`config.mk`:
```
export PLATFORM = ihp-sg13g2
export DESIGN_NAME = lcd_screen_arbiter
export DESIGN_NICKNAME = d
export VERILOG_FILES = /design/src/rtl/lcd_screen_pkg.sv /design/src/rtl/lcd_prio_enc.sv /design/src/rtl/lcd_screen_arbiter.sv
export SDC_FILE = /design/constraint.sdc
export NUM_CORES = 1
export LEC_CHECK = 0
export BUFFER_PORTS_ARGS = -buffer_cell sg13g2_buf_2
export CORE_UTILIZATION = 45
export CTS_CLUSTER_SIZE = 8
export DETAILED_ROUTE_END_ITERATION = 8
export PLACE_DENSITY = 0.86
export SLEW_MARGIN = 10
export SYNTH_ARGS = -nofsm -noshare
export SYNTH_HDL_FRONTEND = slang
export SYNTH_SLANG_ARGS = --single-unit
```
`constraint.sdc`:
```
create_clock -name clk -period 2.6 [get_ports clk]
set_clock_uncertainty 0.2 [all_clocks]
set_input_delay 0.39 -clock clk [delete_from_list [all_inputs] [get_ports clk]]
set_output_delay 0.39 -clock clk [all_outputs]
set_load 0.05 [all_outputs]
```
`src/rtl/lcd_screen_pkg.sv`:
```
// Shared types and constants for the LCD screen arbitration path.
package lcd_screen_pkg;

  // Default pixel width: RGB565.
  localparam int LCD_PIX_W = 16;

  // Arbiter sequencing states.
  typedef enum logic [1:0] {
    S_IDLE = 2'd0,
    S_RUN  = 2'd1,
    S_PEND = 2'd2
  } arb_state_t;

  // Common RGB565 colours used by the procedural screens.
  localparam logic [15:0] RGB565_BLACK  = 16'h0000;
  localparam logic [15:0] RGB565_WHITE  = 16'hFFFF;
  localparam logic [15:0] RGB565_RED    = 16'hF800;
  localparam logic [15:0] RGB565_GREEN  = 16'h07E0;
  localparam logic [15:0] RGB565_BLUE   = 16'h001F;
  localparam logic [15:0] RGB565_YELLOW = 16'hFFE0;
  localparam logic [15:0] RGB565_ORANGE = 16'hFD20;
  localparam logic [15:0] RGB565_GREY   = 16'h8410;

  // Pack 8-bit-per-channel colour into RGB565.
  function automatic logic [15:0] rgb565(input logic [7:0] r,
                                         input logic [7:0] g,
                                         input logic [7:0] b);
    return {r[7:3], g[7:2], b[7:3]};
  endfunction

endpackage

```
`src/rtl/lcd_prio_enc.sv`:
```
// Fixed-priority encoder: lowest set request bit wins, DEFAULT when idle.
module lcd_prio_enc #(
  parameter int unsigned N       = 4,
  parameter int unsigned DEFAULT = 0,
  localparam int unsigned IDX_W  = (N > 1) ? $clog2(N) : 1
) (
  input  logic [N-1:0]     req,
  output logic [IDX_W-1:0] idx
);

  logic found;

  // Scan upward so the first hit (highest priority) is kept.
  always_comb begin
    idx   = IDX_W'(DEFAULT);
    found = 1'b0;
    for (int unsigned i = 0; i < N; i++) begin
      if (req[i] && !found) begin
        idx   = IDX_W'(i);
        found = 1'b1;
      end
    end
  end

endmodule

```
`src/rtl/lcd_screen_arbiter.sv`:
```
// Selects which pixel generator drives the LCD controller; switches only on
// frame boundaries with a minimum dwell, plus a debug force path.
module lcd_screen_arbiter
  import lcd_screen_pkg::*;
#(
  parameter int N_SRC       = 4,
  parameter int PIX_W       = LCD_PIX_W,
  parameter int DEFAULT_SRC = 0,
  parameter int HOLD_FRAMES = 2,
  localparam int IDX_W      = (N_SRC > 1) ? $clog2(N_SRC) : 1
) (
  input  logic                   clk,
  input  logic                   rst,
  input  logic [N_SRC-1:0]       src_req,
  input  logic [N_SRC*PIX_W-1:0] src_pixel,
  input  logic [N_SRC-1:0]       src_avail,
  input  logic                   frame_start,
  input  logic                   force_en,
  input  logic [IDX_W-1:0]       force_idx,
  output logic [PIX_W-1:0]       pixel_out,
  output logic                   pixel_avail,
  output logic [IDX_W-1:0]       active_idx,
  output logic [N_SRC-1:0]       active_oh,
  output logic                   pending,
  output logic                   switch_pulse
);

  localparam int HOLD_W = (HOLD_FRAMES > 0) ? $clog2(HOLD_FRAMES + 1) : 1;

  arb_state_t        state;
  logic [IDX_W-1:0]  target;
  logic [HOLD_W-1:0] hold_cnt;
  logic [HOLD_W-1:0] hold_inc;
  logic              hold_met;
  logic              force_ok;

  lcd_prio_enc #(
    .N       (N_SRC),
    .DEFAULT (DEFAULT_SRC)
  ) u_prio (
    .req (src_req),
    .idx (target)
  );

  // Force index validity and frame-dwell qualification.
  // The dwell test uses the count including the current frame_start, so the
  // HOLD_FRAMES-th frame after a switch is already allowed to switch again.
  always_comb begin
    force_ok = 1'b0;
    for (int unsigned i = 0; i < N_SRC; i++) begin
      if (force_idx == IDX_W'(i)) force_ok = force_en;
    end
    hold_inc = hold_cnt;
    if (frame_start && (int'(hold_cnt) < HOLD_FRAMES)) hold_inc = hold_cnt + HOLD_W'(1);
    hold_met = frame_start && (int'(hold_inc) >= HOLD_FRAMES);
  end

  // Arbitration FSM with registered index, one-hot, pending and switch pulse.
  always_ff @(posedge clk or posedge rst) begin
    if (rst) begin
      state        <= S_IDLE;
      active_idx   <= IDX_W'(DEFAULT_SRC);
      active_oh    <= N_SRC'(1) << DEFAULT_SRC;
      pending      <= 1'b0;
      switch_pulse <= 1'b0;
      hold_cnt     <= HOLD_W'(HOLD_FRAMES);
    end else begin
      switch_pulse <= 1'b0;
      hold_cnt     <= hold_inc;
      if (force_ok) begin
        active_idx   <= force_idx;
        active_oh    <= N_SRC'(1) << force_idx;
        hold_cnt     <= '0;
        switch_pulse <= (force_idx != active_idx);
        pending      <= 1'b0;
        state        <= S_RUN;
      end else begin
        unique case (state)
          S_IDLE: begin
            pending <= 1'b0;
            state   <= S_RUN;
          end
          S_RUN: begin
            if (target != active_idx) begin
              pending <= 1'b1;
              state   <= S_PEND;
            end
          end
          S_PEND: begin
            if (target == active_idx) begin
              pending <= 1'b0;
              state   <= S_RUN;
            end else if (hold_met) begin
              active_idx   <= target;
              active_oh    <= N_SRC'(1) << target;
              hold_cnt     <= '0;
              switch_pulse <= 1'b1;
              pending      <= 1'b0;
              state        <= S_RUN;
            end
          end
          default: begin
            pending <= 1'b0;
            state   <= S_IDLE;
          end
        endcase
      end
    end
  end

  // Pixel path follows the registered index with no extra pipeline stage.
  always_comb begin
    pixel_out   = '0;
    pixel_avail = 1'b0;
    for (int unsigned i = 0; i < N_SRC; i++) begin
      if (active_idx == IDX_W'(i)) begin
        pixel_out   = src_pixel[i*PIX_W +: PIX_W];
        pixel_avail = src_avail[i];
      end
    end
  end

endmodule

```
# After elaboration in Yosys (flattened, before gate mapping)

Cells that the tools add are included.

Register bits: 12
Output and inout bits: 25

Magnitude comparators: 2
Muxes and demuxes: 45
Shift operators: 2
Add/sub/neg operators: 1
Equality and inequality tests: 14
Reductions and logical operators: 15

Operators by type and width:

| cell                                                      | number |
|---|---|
| 2-to-1 mux 16 bit                                         | 4 |
| 2-to-1 mux 2 bit                                          | 15 |
| 2-to-1 mux 1 bit                                          | 20 |
| 2-to-1 mux 4 bit                                          | 4 |
| equality test 2 bit (second input constant)               | 5 |
| left shift 1 x 2 -> 4 bit (first input constant)          | 2 |
| equality test 2 x 1 -> 1 bit (second input constant)      | 3 |
| logical NOT 2 bit                                         | 3 |
| one-hot mux 2 bit (3 select lines)                        | 1 |
| logical AND 1 bit                                         | 5 |
| != test 2 bit                                             | 2 |
| != test 4 bit (second input constant)                     | 1 |
| nonzero test 2 bit                                        | 2 |
| logical NOT 1 bit                                         | 3 |
| != test 3 bit (second input constant)                     | 1 |
| AND reduction 3 bit                                       | 1 |
| adder 2 x 1 -> 2 bit (second input constant)              | 1 |
| equality test 2 bit                                       | 1 |
| greater-or-equal comparator 2 bit (second input constant) | 1 |
| less-than comparator 2 bit (second input constant)        | 1 |
| != test 2 bit (second input constant)                     | 1 |
| one-hot mux 1 bit (2 select lines)                        | 1 |
| AND reduction 2 bit                                       | 1 |

# Logic depth before layout (Yosys ltp)

Gate-level depths: netlist of the first run.

Depth after elaboration: 15
Depth in mapped cells: 6

# Hierarchy

From an unflattened synthesis of the first run, not the netlist that was laid out.

Cells, all modules: 87
Area, all modules: 1747.2 µm²

Modules (own cells, without submodules):

| module             | area an instance (µm²) | sequential area each (µm²) | cells each | instances |
|---|---|---|---|---|
| lcd_screen_arbiter | 1701.9                 | 538.9                      | 82         | 1 |
| lcd_prio_enc       | 45.4                   | 0.0                        | 5          | 1 |

# Worst setup path after synthesis of the first run

OpenSTA, ideal clock, no wires.

Path type: reg2out
Start point: reg active_idx[0]
End point: out pixel_out[10]
Setup slack: 831 ps
Stages on the path, launching flop included: 4
Arrival: 1179 ps
Cells stage by stage: dfrbpq_1 -> buf_16 -> buf_1 -> mux4_1

Longest elaborated chain between the ends: 5
Elaborated cells between the ends (all ways): 8
Classes of those cells: 3 x eq/ne; 4 x mux; 1 x reduce/logical

RTL lines:

| item                           | RTL line                  | RTL |
|---|---|---|
| start: declaration             | lcd_screen_arbiter.sv:22  | `output logic [IDX_W-1:0] active_idx,` |
| start signal: assignment       | lcd_screen_arbiter.sv:62  | `active_idx <= IDX_W'(DEFAULT_SRC);` |
| start signal: assignment       | lcd_screen_arbiter.sv:71  | `active_idx <= force_idx;` |
| start signal: assignment       | lcd_screen_arbiter.sv:94  | `active_idx <= target;` |
| logical NOT 2 bit              | lcd_screen_arbiter.sv:116 | `if (active_idx == IDX_W'(i)) begin` |
| 2-to-1 mux 16 bit (3 in a row) | lcd_screen_arbiter.sv:116 |  |
| 2-to-1 mux 16 bit (*)          | lcd_screen_arbiter.sv:116 |  |
| end: declaration               | lcd_screen_arbiter.sv:20  | `output logic [PIX_W-1:0] pixel_out,` |

Mark *: on every way between the ends. The rest lies on a longest branch, timed or not.

# Worst setup path in the final report of the first run

Start point: reg active_idx[1]
End point: out pixel_out[12]

The elaborated chain is that of the path after synthesis.

==> qor.txt, run 1 <==
register clock-pin slew on the reported worst setup and hold paths: 0.07 ns
min Tclk post-route: 1.813 ns
measured slew at the worst slew-check pin: 0.3682 ns
Final #Nets: 307
Unique masters post-synth: 32
total iterations of the first detailed-routing run: 4
via count: 1325
Worst Reg-to-Reg Cells: 6
sequential-to-total area share from yosys stat: 25.28%
max_cap viols: 0
max-fanout violation count: 0
Mapped Avg Cell Area: 17.77 um^2
Setup Viol. Count Final: 0
Hold Violations, Final: 0
CP Cell Sequence: buf_1 -> mux4_1 -> buf_2
status: complete, no violations
clock buffer count from CTS: 3
GR peak layer: Metal2
CTS resizes: 0
vias in the first global route: 1329
Worst path slowest cell: buf_1
setup bufs post-CTS: 0
Residual DRC: 0
H-Tree Depth: 1
CP peak stage delay: 0.34 ns
I/O Buffers: 102
WL per Instance: 30.21 um
clock sink count: 11
Die ar.: 10780 um^2
max frequency: 0.5515 GHz
Overflow after GRT: 0
worst r2r dst: active_oh[0]$_DFFE_PP1P_
Pleak: 103.2 nW
final instance area: 3045 um^2
first-pass GRT wire length: 10.02 mm
Die Y: 103.8 um
HP Class: register to register
most common cell after layout, fill and taps aside: buf_2
Max FO, Critical Path: 8
pwr/cell area: 241.8 nW/um^2
clock root buffer: buf_2
Critical Path End Type: primary output
Die W: 103.8 um
Clock Latency Late Sink: 0.16 ns
maximum VDD drop: 1.481 mV
largest net degree at the start of global routing: 9
Worst Path Required: 2.01 ns
r2r startpoint: active_idx[0]$_DFFE_PP0P_
Rel. slew slack: 85.31%
CTS max path bufs: 2
flops & latches, synth: 11
Filler cells: 225
unrepaired setup endpoints after global routing: no
CP Data Arrival Time: 1.22 ns
# Taps: 0
GRT Total Usage: 8.584%
placed cell areas: 3012 um^2
post-synthesis cell area: 2132 um^2
YS warnings: 1
Fin Setup TNS: 0 ns
Syn Nets: 198
remaining antenna violation count: 0
area grow syn2layout: 42.81%
final slew viol count: 0
part of the cycle the worst path needs: 69.75%
Vias/cell: 5.811
layout cell share with drive strength beyond 1: 48.68%
Setup CP Type: register to primary output
TritonCTS clock tree: built
CP startpoint kind: register
n_diodes: 0
Metal2 Use GR: 22.82%
most frequent cells in the layout: buf_2 (105), mux4_1 (17), dfrbpq_1 (11), buf_1 (11), inv_1 (9)
initial antenna violation count: 0
1st-iter DRT viols: 101
Core Region: 4380 um^2
Routed WL: 6.888 mm
Metal4 usage: 0.4980%
CP delay by family, top: buffers and inverters
hold_sp: hold_cnt[0]$_DFF_PP0_
hold path depth: 2
R2R setup slack: 1.02 ns
CTS Hold Bufs: 0
ys flop type: dfrbpq_1
initial core utilization: 48.67%
RD Place Congestion: 0.5660
Worst Hold End: hold_cnt[0]$_DFF_PP0_
# rows: 17
Metal3 Usage GRT: 12.44%
I/O pins: 103
Critical path buffers and inverters: 2
Detailed Place HPWL: 6.237 mm
Synth Instances: 120
## metrics by stage
| stage | instances | utilization, % | hold slack [ns] | worst slack (ns) | total power, mW |
|---|---|---|---|---|---|
| 2_1_floorplan | 120 | - | 0.1209 | 0.8314 | 0.5673 |
| 3_3_place_gp | 224 | 68.77 | 0.1451 | 1.006 | 0.6730 |
| 3_5_place_dp | 224 | 68.77 | 0.1477 | 0.9689 | 0.6805 |
| 4_1_cts | 228 | 69.51 | 0.1655 | 0.7662 | 0.7386 |
| 5_1_grt | 228 | 69.51 | 0.1798 | 0.7148 | 0.7637 |
| 6_report | 228 | 69.51 | 0.1689 | 0.7866 | 0.7363 |
## synthesized netlist by cell type, drive strengths merged, types with 3 or more instances
master / number / area share [%]
a21oi: 4 / 2.0
a22oi: 4 / 2.0
buf: 9 / 5.9
dfrbpq: 11 / 25
inv: 8 / 2.0
mux4: 17 / 30
nand2: 7 / 2.4
nand2b: 4 / 2.0
nand3: 7 / 3.0
nand4: 7 / 3.6
nor2: 8 / 2.7
nor2b: 9 / 4.0
nor3: 3 / 1.6
nor4: 4 / 2.6
o21ai: 6 / 2.6
## per-layer routing
metal / vias up / wire (um)
Metal5: - / 0
Metal4: 0 / 312
Metal3: 39 / 2947
Metal2: 583 / 3629
Metal1: 703 / -
## layout make-up
cell class | count | area, um^2 | share of cell area, %
Inverter | 8 | 43.55 | 1.430
Clock buffer | 3 | 27.22 | 0.8939
Clock inverter | 1 | 5.443 | 0.1788
Sequential cell | 11 | 538.9 | 17.70
Timing Repair Buffer | 113 | 1005 | 33.02
Multi-Input combinational cell | 92 | 1424 | 46.78
## sequential cells by signal, summed over array words and instances, names as in the netlist
signal	flops
hold_cnt	2
pending	1
active_oh	4
switch_pulse	1
active_idx	2
state	1
## worst register-to-register path: stages (launching register included)
cell,delay (ns)
dfrbpq_1,0.25
buf_1,0.20
inv_1,0.08
o21ai_1,0.13
nand3_1,0.30
and4_1,0.18
nor4_2,0.12
## power breakdown
part	switching [mW]	internal, mW
logic	0.229	0.180
clock network	0.0353	0.0242
registers	0.0117	0.256
total	0.275	0.461
## how the worst max path moves through the flow
| stage | startpoint | slack [ns] | end | cells past startpoint |
|---|---|---|---|---|
| after floorplan | active_idx[0]$_DFFE_PP0P_ | 0.83 | pixel_out[10] | 3 |
| after global placement | active_idx[1]$_DFFE_PP0P_ | 1.01 | pixel_avail | 3 |
| after detailed placement | active_idx[1]$_DFFE_PP0P_ | 0.97 | pixel_out[4] | 3 |
| after CTS | active_idx[1]$_DFFE_PP0P_ | 0.77 | pixel_out[4] | 3 |
| after global routing | active_idx[1]$_DFFE_PP0P_ | 0.71 | pixel_out[4] | 3 |
| final | active_idx[1]$_DFFE_PP0P_ | 0.79 | pixel_out[12] | 3 |
## cells by family (layout without fill, tap and decap cells)
group / after synthesis / in the layout / share of synthesized area, %
AOI/OAI and AO/OA: 17 / 17 / 8.419
xor gates and xnor gates: 3 / 3 / 2.043
buffers and inverters: 17 / 125 / 7.915
DFF: 11 / 11 / 25.28
muxes: 19 / 19 / 32.09
and+or+nand+nor: 53 / 53 / 24.26
Power figures use the tool's default switching activity.
==> run 2, diff against run 1 <==
--- a/config.mk
+++ b/config.mk
@@ -6,10 +6,10 @@
 export NUM_CORES = 1
 export LEC_CHECK = 0
 export BUFFER_PORTS_ARGS = -buffer_cell sg13g2_buf_2
-export CORE_UTILIZATION = 45
+export CORE_UTILIZATION = 39
 export CTS_CLUSTER_SIZE = 8
 export DETAILED_ROUTE_END_ITERATION = 8
-export PLACE_DENSITY = 0.86
+export PLACE_DENSITY = 0.79
 export SLEW_MARGIN = 10
 export SYNTH_ARGS = -nofsm -noshare
 export SYNTH_HDL_FRONTEND = slang
==> constraint.sdc (replaced) <==
create_clock -name clk -period 1.5 [get_ports clk]
set_clock_uncertainty 0.2 [all_clocks]
set_input_delay 0.225 -clock clk [delete_from_list [all_inputs] [get_ports clk]]
set_output_delay 0.225 -clock clk [all_outputs]
set_load 0.05 [all_outputs]
==> qor.txt, run 2 (same netlist as run 1, synthesis figures left out) <==
status: complete, no violations
Critical path origin: active_idx[0]$_DFFE_PP0P_
GRT Total Usage: 7.655% (-0.93 points)
Detailed Place HPWL: 6.013 mm (-3.6%)
Rel. slew slack: 91.13% (+5.8 points)
Top Registers: active_oh: 4 flops, active_idx: 2 flops, hold_cnt: 2 flops
final setup margin: 0.04328 ns (-0.7433 ns)
Clock Latency Late Sink: 0.17 ns (about the same)
Final #Nets: 311 (+1.3%)
Sequential cell area: 542.5 um^2 (+0.67%)
Vias/cell: 5.647 (-2.8%)
max_cap viols: 0 (unchanged)
# Taps: 0 (unchanged)
total iterations of the first detailed-routing run: 4 (unchanged)
Setup Viol. Count Final: 0 (unchanged)
Pleak: 158.2 nW (+53%)
Core Region: 5274 um^2 (+20%)
Die ar.: 11870 um^2 (+10%)
Filler cells: 280 (+24%)
layout cell share with drive strength beyond 1: 50.43% (+1.7 points)
HP Class: primary input to async pin
clock sink count: 11 (unchanged)
Worst Path Required: 1.07 ns (-0.94 ns)
pwr/cell area: 426.1 nW/um^2 (+76%)
Die W: 108.9 um (+4.9%)
final slew viol count: 0 (unchanged)
Critical Path Sink: pixel_out[12]
pre-CTS WS: 0.1612 ns (-0.8077 ns)
worst r2r dst: active_oh[0]$_DFFE_PP1P_
unrepaired setup endpoints after global routing: yes
Final Util: 59.17% (-10 points)
area of the multi-input gates: 1424 um^2 (unchanged)
initial antenna violation count: 0 (unchanged)
CP Data Arrival Time: 1.03 ns (-0.19 ns)
Residual DRC: 0 (unchanged)
1st-iter DRT viols: 125 (+24%)
remaining antenna violation count: 0 (unchanged)
CTS max path bufs: 2 (unchanged)
TritonCTS clock tree: built
R2R setup slack: 0.20 ns (-0.82 ns)
n_diodes: 0 (unchanged)
area grow syn2layout: 46.38%
RD Place Congestion: 0.6252 (+10%)
clock root buffer: buf_4
r2r startpoint: active_idx[1]$_DFFE_PP0P_
Overflow after GRT: 0 (unchanged)
Die Y: 108.9 um (+4.9%)
WL per Instance: 28.88 um (-4.4%)
initial core utilization: 40.42% (-8.3 points)
Hold Violations, Final: 0 (unchanged)
clock buffer count from CTS: 3 (unchanged)
register clock-pin slew on the reported worst setup and hold paths: 0.04 ns (-0.03 ns)
max frequency: 0.6865 GHz
Critical Path End Type: primary output
via count: 1310 (-1.1%)
# rows: 19 (+2)
I/O Buffers: 102 (unchanged)
I/O pins: 103 (unchanged)
most frequent cells in the layout: buf_2 (104), mux4_1 (17), buf_1 (11)
total power draw: 1.330 mW (+81%)
Max FO, Critical Path: 8 (unchanged)
CP startpoint kind: register
maximum VDD drop: 2.498 mV (+69%)
Worst Reg-to-Reg Cells: 5 (-1)
H-Tree Depth: 1 (unchanged)
part of the cycle the worst path needs: 97.11%
min Tclk post-route: 1.457 ns
vias in the first global route: 1354 (+1.9%)
Setup CP Type: register to primary output
max-fanout violation count: 0 (unchanged)
first-pass GRT wire length: 10.03 mm (+0.14%)
Routed WL: 6.701 mm (-2.7%)
CTS Hold Bufs: 0 (unchanged)
Largest Register: active_oh
measured slew at the worst slew-check pin: 0.2224 ns (-0.1458 ns)
largest net degree at the start of global routing: 9 (unchanged)
most common cell after layout, fill and taps aside: buf_2
Largest register FFs: 4 (unchanged)
-- run 2: changes by cell type in the layout (fill, tap and decap cells not counted) --
cell	previous run	this run
dfrbpq_1	11	9
buf_4	0	4
buf_8	0	1
dfrbpq_2	0	2
buf_2	105	104
-- run 2: what timing repair did --
action / in CTS / in global routing
setup buffers: 0 / 0
resized for setup: 1 / 1
endpoints found under the setup margin: 5 / 7
pin swaps: 0 / 0
-- run 2: stage by stage --
step	cell area [um^2]	TNS (ns)	hold WS [ns]	instances
final	3121	0	0.1041	232
after global routing	3121	-0.05695	0.1179	232
after CTS	3115	0	0.1034	232
after detailed placement	3065	0	0.1378	228
after global placement	3065	0	0.1498	228
after floorplan	2141	0	0.1209	120
-- run 2: worst min path at each step --
stage	startpoint	slack (ns)	end	cells past startpoint
2_1_floorplan	hold_cnt[0]$_DFF_PP0_	0.12	hold_cnt[0]$_DFF_PP0_	2
3_3_place_gp	hold_cnt[0]$_DFF_PP0_	0.15	hold_cnt[0]$_DFF_PP0_	2
3_5_place_dp	hold_cnt[0]$_DFF_PP0_	0.14	hold_cnt[0]$_DFF_PP0_	2
4_1_cts	rst	0.10	active_oh[3]$_DFFE_PP0P_	2
5_1_grt	rst	0.12	active_oh[2]$_DFFE_PP0P_	2
6_report	rst	0.10	active_oh[3]$_DFFE_PP0P_	2
-- run 2: area by class of cell --
class                   instances  area share [%]
multi-input cells              92           45.64
clock buffers                   3           1.395
inverters                       8           1.395
clock inverters                 1          0.1744
repair buffers                117           34.01
flip-flops and latches         11           17.38
-- run 2: critical path, stage by stage (launching register included) --
cell and delay (ns):
dfrbpq_2 0.23, buf_2 0.18, buf_2 0.16, mux4_1 0.15, buf_2 0.14
-- run 2: where the power goes --
part	internal (mW)	total (mW)	switching, mW
clock network	0.0756	0.143	0.0671
registers	0.449	0.475	0.0266
logic	0.322	0.712	0.389
-- run 2: layer usage --
layer   routed length [um]  vias up  track usage (%)
Metal5                   0        -                0
Metal4                  67        0                0
Metal3                3774       24            14.35
Metal2                2859      570            16.45
Metal1                   -      716                -
==> run 3, diff against run 2 <==
--- a/config.mk
+++ b/config.mk
@@ -6,10 +6,12 @@
 export NUM_CORES = 1
 export LEC_CHECK = 0
 export BUFFER_PORTS_ARGS = -buffer_cell sg13g2_buf_2
-export CORE_UTILIZATION = 39
+export CELL_PAD_IN_SITES_DETAIL_PLACEMENT = 0
+export CELL_PAD_IN_SITES_GLOBAL_PLACEMENT = 1
+export CORE_UTILIZATION = 28
 export CTS_CLUSTER_SIZE = 8
 export DETAILED_ROUTE_END_ITERATION = 8
-export PLACE_DENSITY = 0.79
+export PLACE_DENSITY_LB_ADDON = 0.1
 export SLEW_MARGIN = 10
 export SYNTH_ARGS = -nofsm -noshare
 export SYNTH_HDL_FRONTEND = slang
==> qor.txt, run 3 (same netlist as run 1, synthesis figures left out) <==
Die Y: 122.3 um (+12%)
Filler cells: 448 (+60%)
Clock Latency Late Sink: 0.17 ns (about the same)
# Taps: 0 (unchanged)
hold path depth: 3
max_cap viols: 0 (unchanged)
CTS max path bufs: 2 (unchanged)
clock buffer count from CTS: 3 (unchanged)
CP Data Arrival Time: 0.99 ns (-0.04 ns)
Post-Place Cells: 226 (-0.88%)
Max FO, Critical Path: 8 (unchanged)
clock sink count: 11 (unchanged)
Die W: 122.3 um (+12%)
clock root buffer: buf_4
Critical path origin: active_idx[1]$_DFFE_PP0P_
# rows: 22 (+3)
CP peak stage delay: 0.24 ns (about the same)
Worst Reg-to-Reg Cells: 5 (unchanged)
TritonCTS clock tree: built
most common cell after layout, fill and taps aside: buf_2
wl on Metal2: 2.926 mm (+2.3%)
routed wl Metal3: 3.919 mm (+3.8%)
register clock-pin slew on the reported worst setup and hold paths: 0.05 ns (about the same)
Int Pwr: 843.1 uW (-0.41%)
first-pass GRT wire length: 9.849 mm (-1.8%)
hold_sp: frame_start
CP startpoint kind: register
Residual DRC: 0 (unchanged)
part of the cycle the worst path needs: 94.61% (-2.5 points)
Sequential Power Share: 35.6% (-0.2 points)
sw power: 482.3 uW (-0.12%)
Routed WL: 6.935 mm (+3.5%)
max frequency: 0.7046 GHz (+2.6%)
total iterations of the first detailed-routing run: 4 (unchanged)
r2r startpoint: active_idx[0]$_DFFE_PP0P_
GRT Total Usage: 5.909% (-1.7 points)
Fin Setup TNS: 0 ns (unchanged)
CP Cell Sequence: buf_1 -> mux4_1 -> buf_2
final slew viol count: 0 (unchanged)
Rel. slew slack: 90.17% (-0.96 points)
Setup Viol. Count Final: 0 (unchanged)
I/O Buffers: 102 (unchanged)
most frequent cells in the layout: buf_2 (103), mux4_1 (17), inv_1 (9), dfrbpq_1 (9), buf_1 (9)
maximum VDD drop: 2.123 mV (-15%)
fin cells: 230 (-0.86%)
pwr/cell area: 427.3 nW/um^2 (+0.29%)
H-Tree Depth: 1 (unchanged)
Die ar.: 14950 um^2 (+26%)
setup bufs post-CTS: 0 (unchanged)
initial core utilization: 29.51% (-11 points)
Overflow after GRT: 0 (unchanged)
largest net degree at the start of global routing: 9 (unchanged)
Setup CP Type: register to primary output
CP delay by family, top: buffers and inverters
1st-iter DRT viols: 109 (-13%)
Pleak: 278.8 nW (+76%)
min Tclk post-route: 1.419 ns (-0.03752 ns)
HP Class: primary input to register
Hold Violations, Final: 0 (unchanged)
CTS resizes: 3 (+2)
Final Util: 42.94% (-16 points)
Clock power frac: 10.7% (about the same)
Core Region: 7225 um^2 (+37%)
Critical Path End Type: primary output
status: complete, no violations
layout cell share with drive strength beyond 1: 50.87% (+0.44 points)
RD Place Congestion: 0.4767 (-24%)
Final #Nets: 309 (-0.64%)
initial antenna violation count: 0 (unchanged)
Largest register FFs: 4 (unchanged)
Critical path buffers and inverters: 2 (-1)
Vias/cell: 5.870 (+3.9%)
Stages on worst setup path: 3 (-1)
Gate power share: 53.7% (+0.2 points)
WL per Instance: 30.15 um (+4.4%)
I/O pins: 103 (unchanged)
Detailed Place HPWL: 6.125 mm (+1.9%)
Worst path slowest cell: dfrbpq_2
remaining antenna violation count: 0 (unchanged)
area grow syn2layout: 45.53%
n_diodes: 0 (unchanged)
max-fanout violation count: 0 (unchanged)
CTS Hold Bufs: 0 (unchanged)
WL Metal4: 89 um (+33%)
vias in the first global route: 1414 (+4.4%)
measured slew at the worst slew-check pin: 0.2464 ns (+0.02396 ns)
via count: 1350 (+3.1%)
unrepaired setup endpoints after global routing: no
Sw Share: 36.38% (+0.063 points)
Largest Register: active_oh
Top Registers: active_oh: 4 flops, active_idx: 2 flops, hold_cnt: 2 flops
Worst Path Required: 1.07 ns (about the same)
==> run 3: cell types whose count changed in the layout (fill, tap and decap cells not counted), sizes merged <==
| cell | before | now |
|---|---|---|
| buf | 120 | 118 |
==> run 3: final cells by class <==
type	instances	area [um^2]	area share, %
Inverter	8	43.55	1.404
Sequential cell	11	542.5	17.49
Clock inverter	1	5.443	0.1754
Clock buffer	3	43.55	1.404
Multi-Input combinational cell	92	1424	45.91
Timing Repair Buffer	115	1043	33.63
==> run 3: worst reg2reg max path, stage by stage (launching register included) <==
cell and delay [ns]:
dfrbpq_2 0.23, inv_1 0.06, o21ai_1 0.13, and3_1 0.28, nor3_2 0.10, or3_1 0.16
==> run 3: stage by stage <==
step           setup slack, ns  total power [mW]  hold WS [ns]  instance area (um^2)
3_5_place_dp           0.08777             1.187        0.1509                  3034
4_1_cts               0.005617             1.333        0.1280                  3095
5_1_grt                0.01142             1.390        0.1339                  3103
2_1_floorplan          0.02245            0.9865        0.1209                  2141
6_report               0.08080             1.326        0.1325                  3103
3_3_place_gp            0.1147             1.178        0.1446                  3034
==> run 3: worst paths after layout <==
| check | end | slack, ns |
|---|---|---|
| worst max-delay path | pixel_out[2] | 0.08 |
| worst min-delay path | hold_cnt[1]$_DFF_PP1_ | 0.13 |
| worst max register to register | hold_cnt[1]$_DFF_PP1_ | 0.23 |
| worst min register to register | hold_cnt[0]$_DFF_PP0_ | 0.17 |
| max in group asynchronous | active_oh[0]$_DFFE_PP1P_ | 0.68 |
| min in group asynchronous | active_idx[0]$_DFFE_PP0P_ | 0.23 |
==> run 3: layer usage <==
layer | global-route usage [%] | vias to the layer above | share of wire, %
Metal5 | 0 | - | 0
Metal1 | - | 708 | -
Metal2 | 12.96 | 617 | 42
Metal3 | 10.87 | 25 | 57
Metal4 | 0 | 0 | 1.3
==> run 3: power by group through the flow <==
stage / clock network, mW / registers, mW / logic (mW)
5_1_grt: 0.160 / 0.477 / 0.753
6_report: 0.142 / 0.471 / 0.712
2_1_floorplan: 0 / 0.518 / 0.468
3_3_place_gp: 0 / 0.476 / 0.702
4_1_cts: 0.146 / 0.473 / 0.714
3_5_place_dp: 0 / 0.478 / 0.709
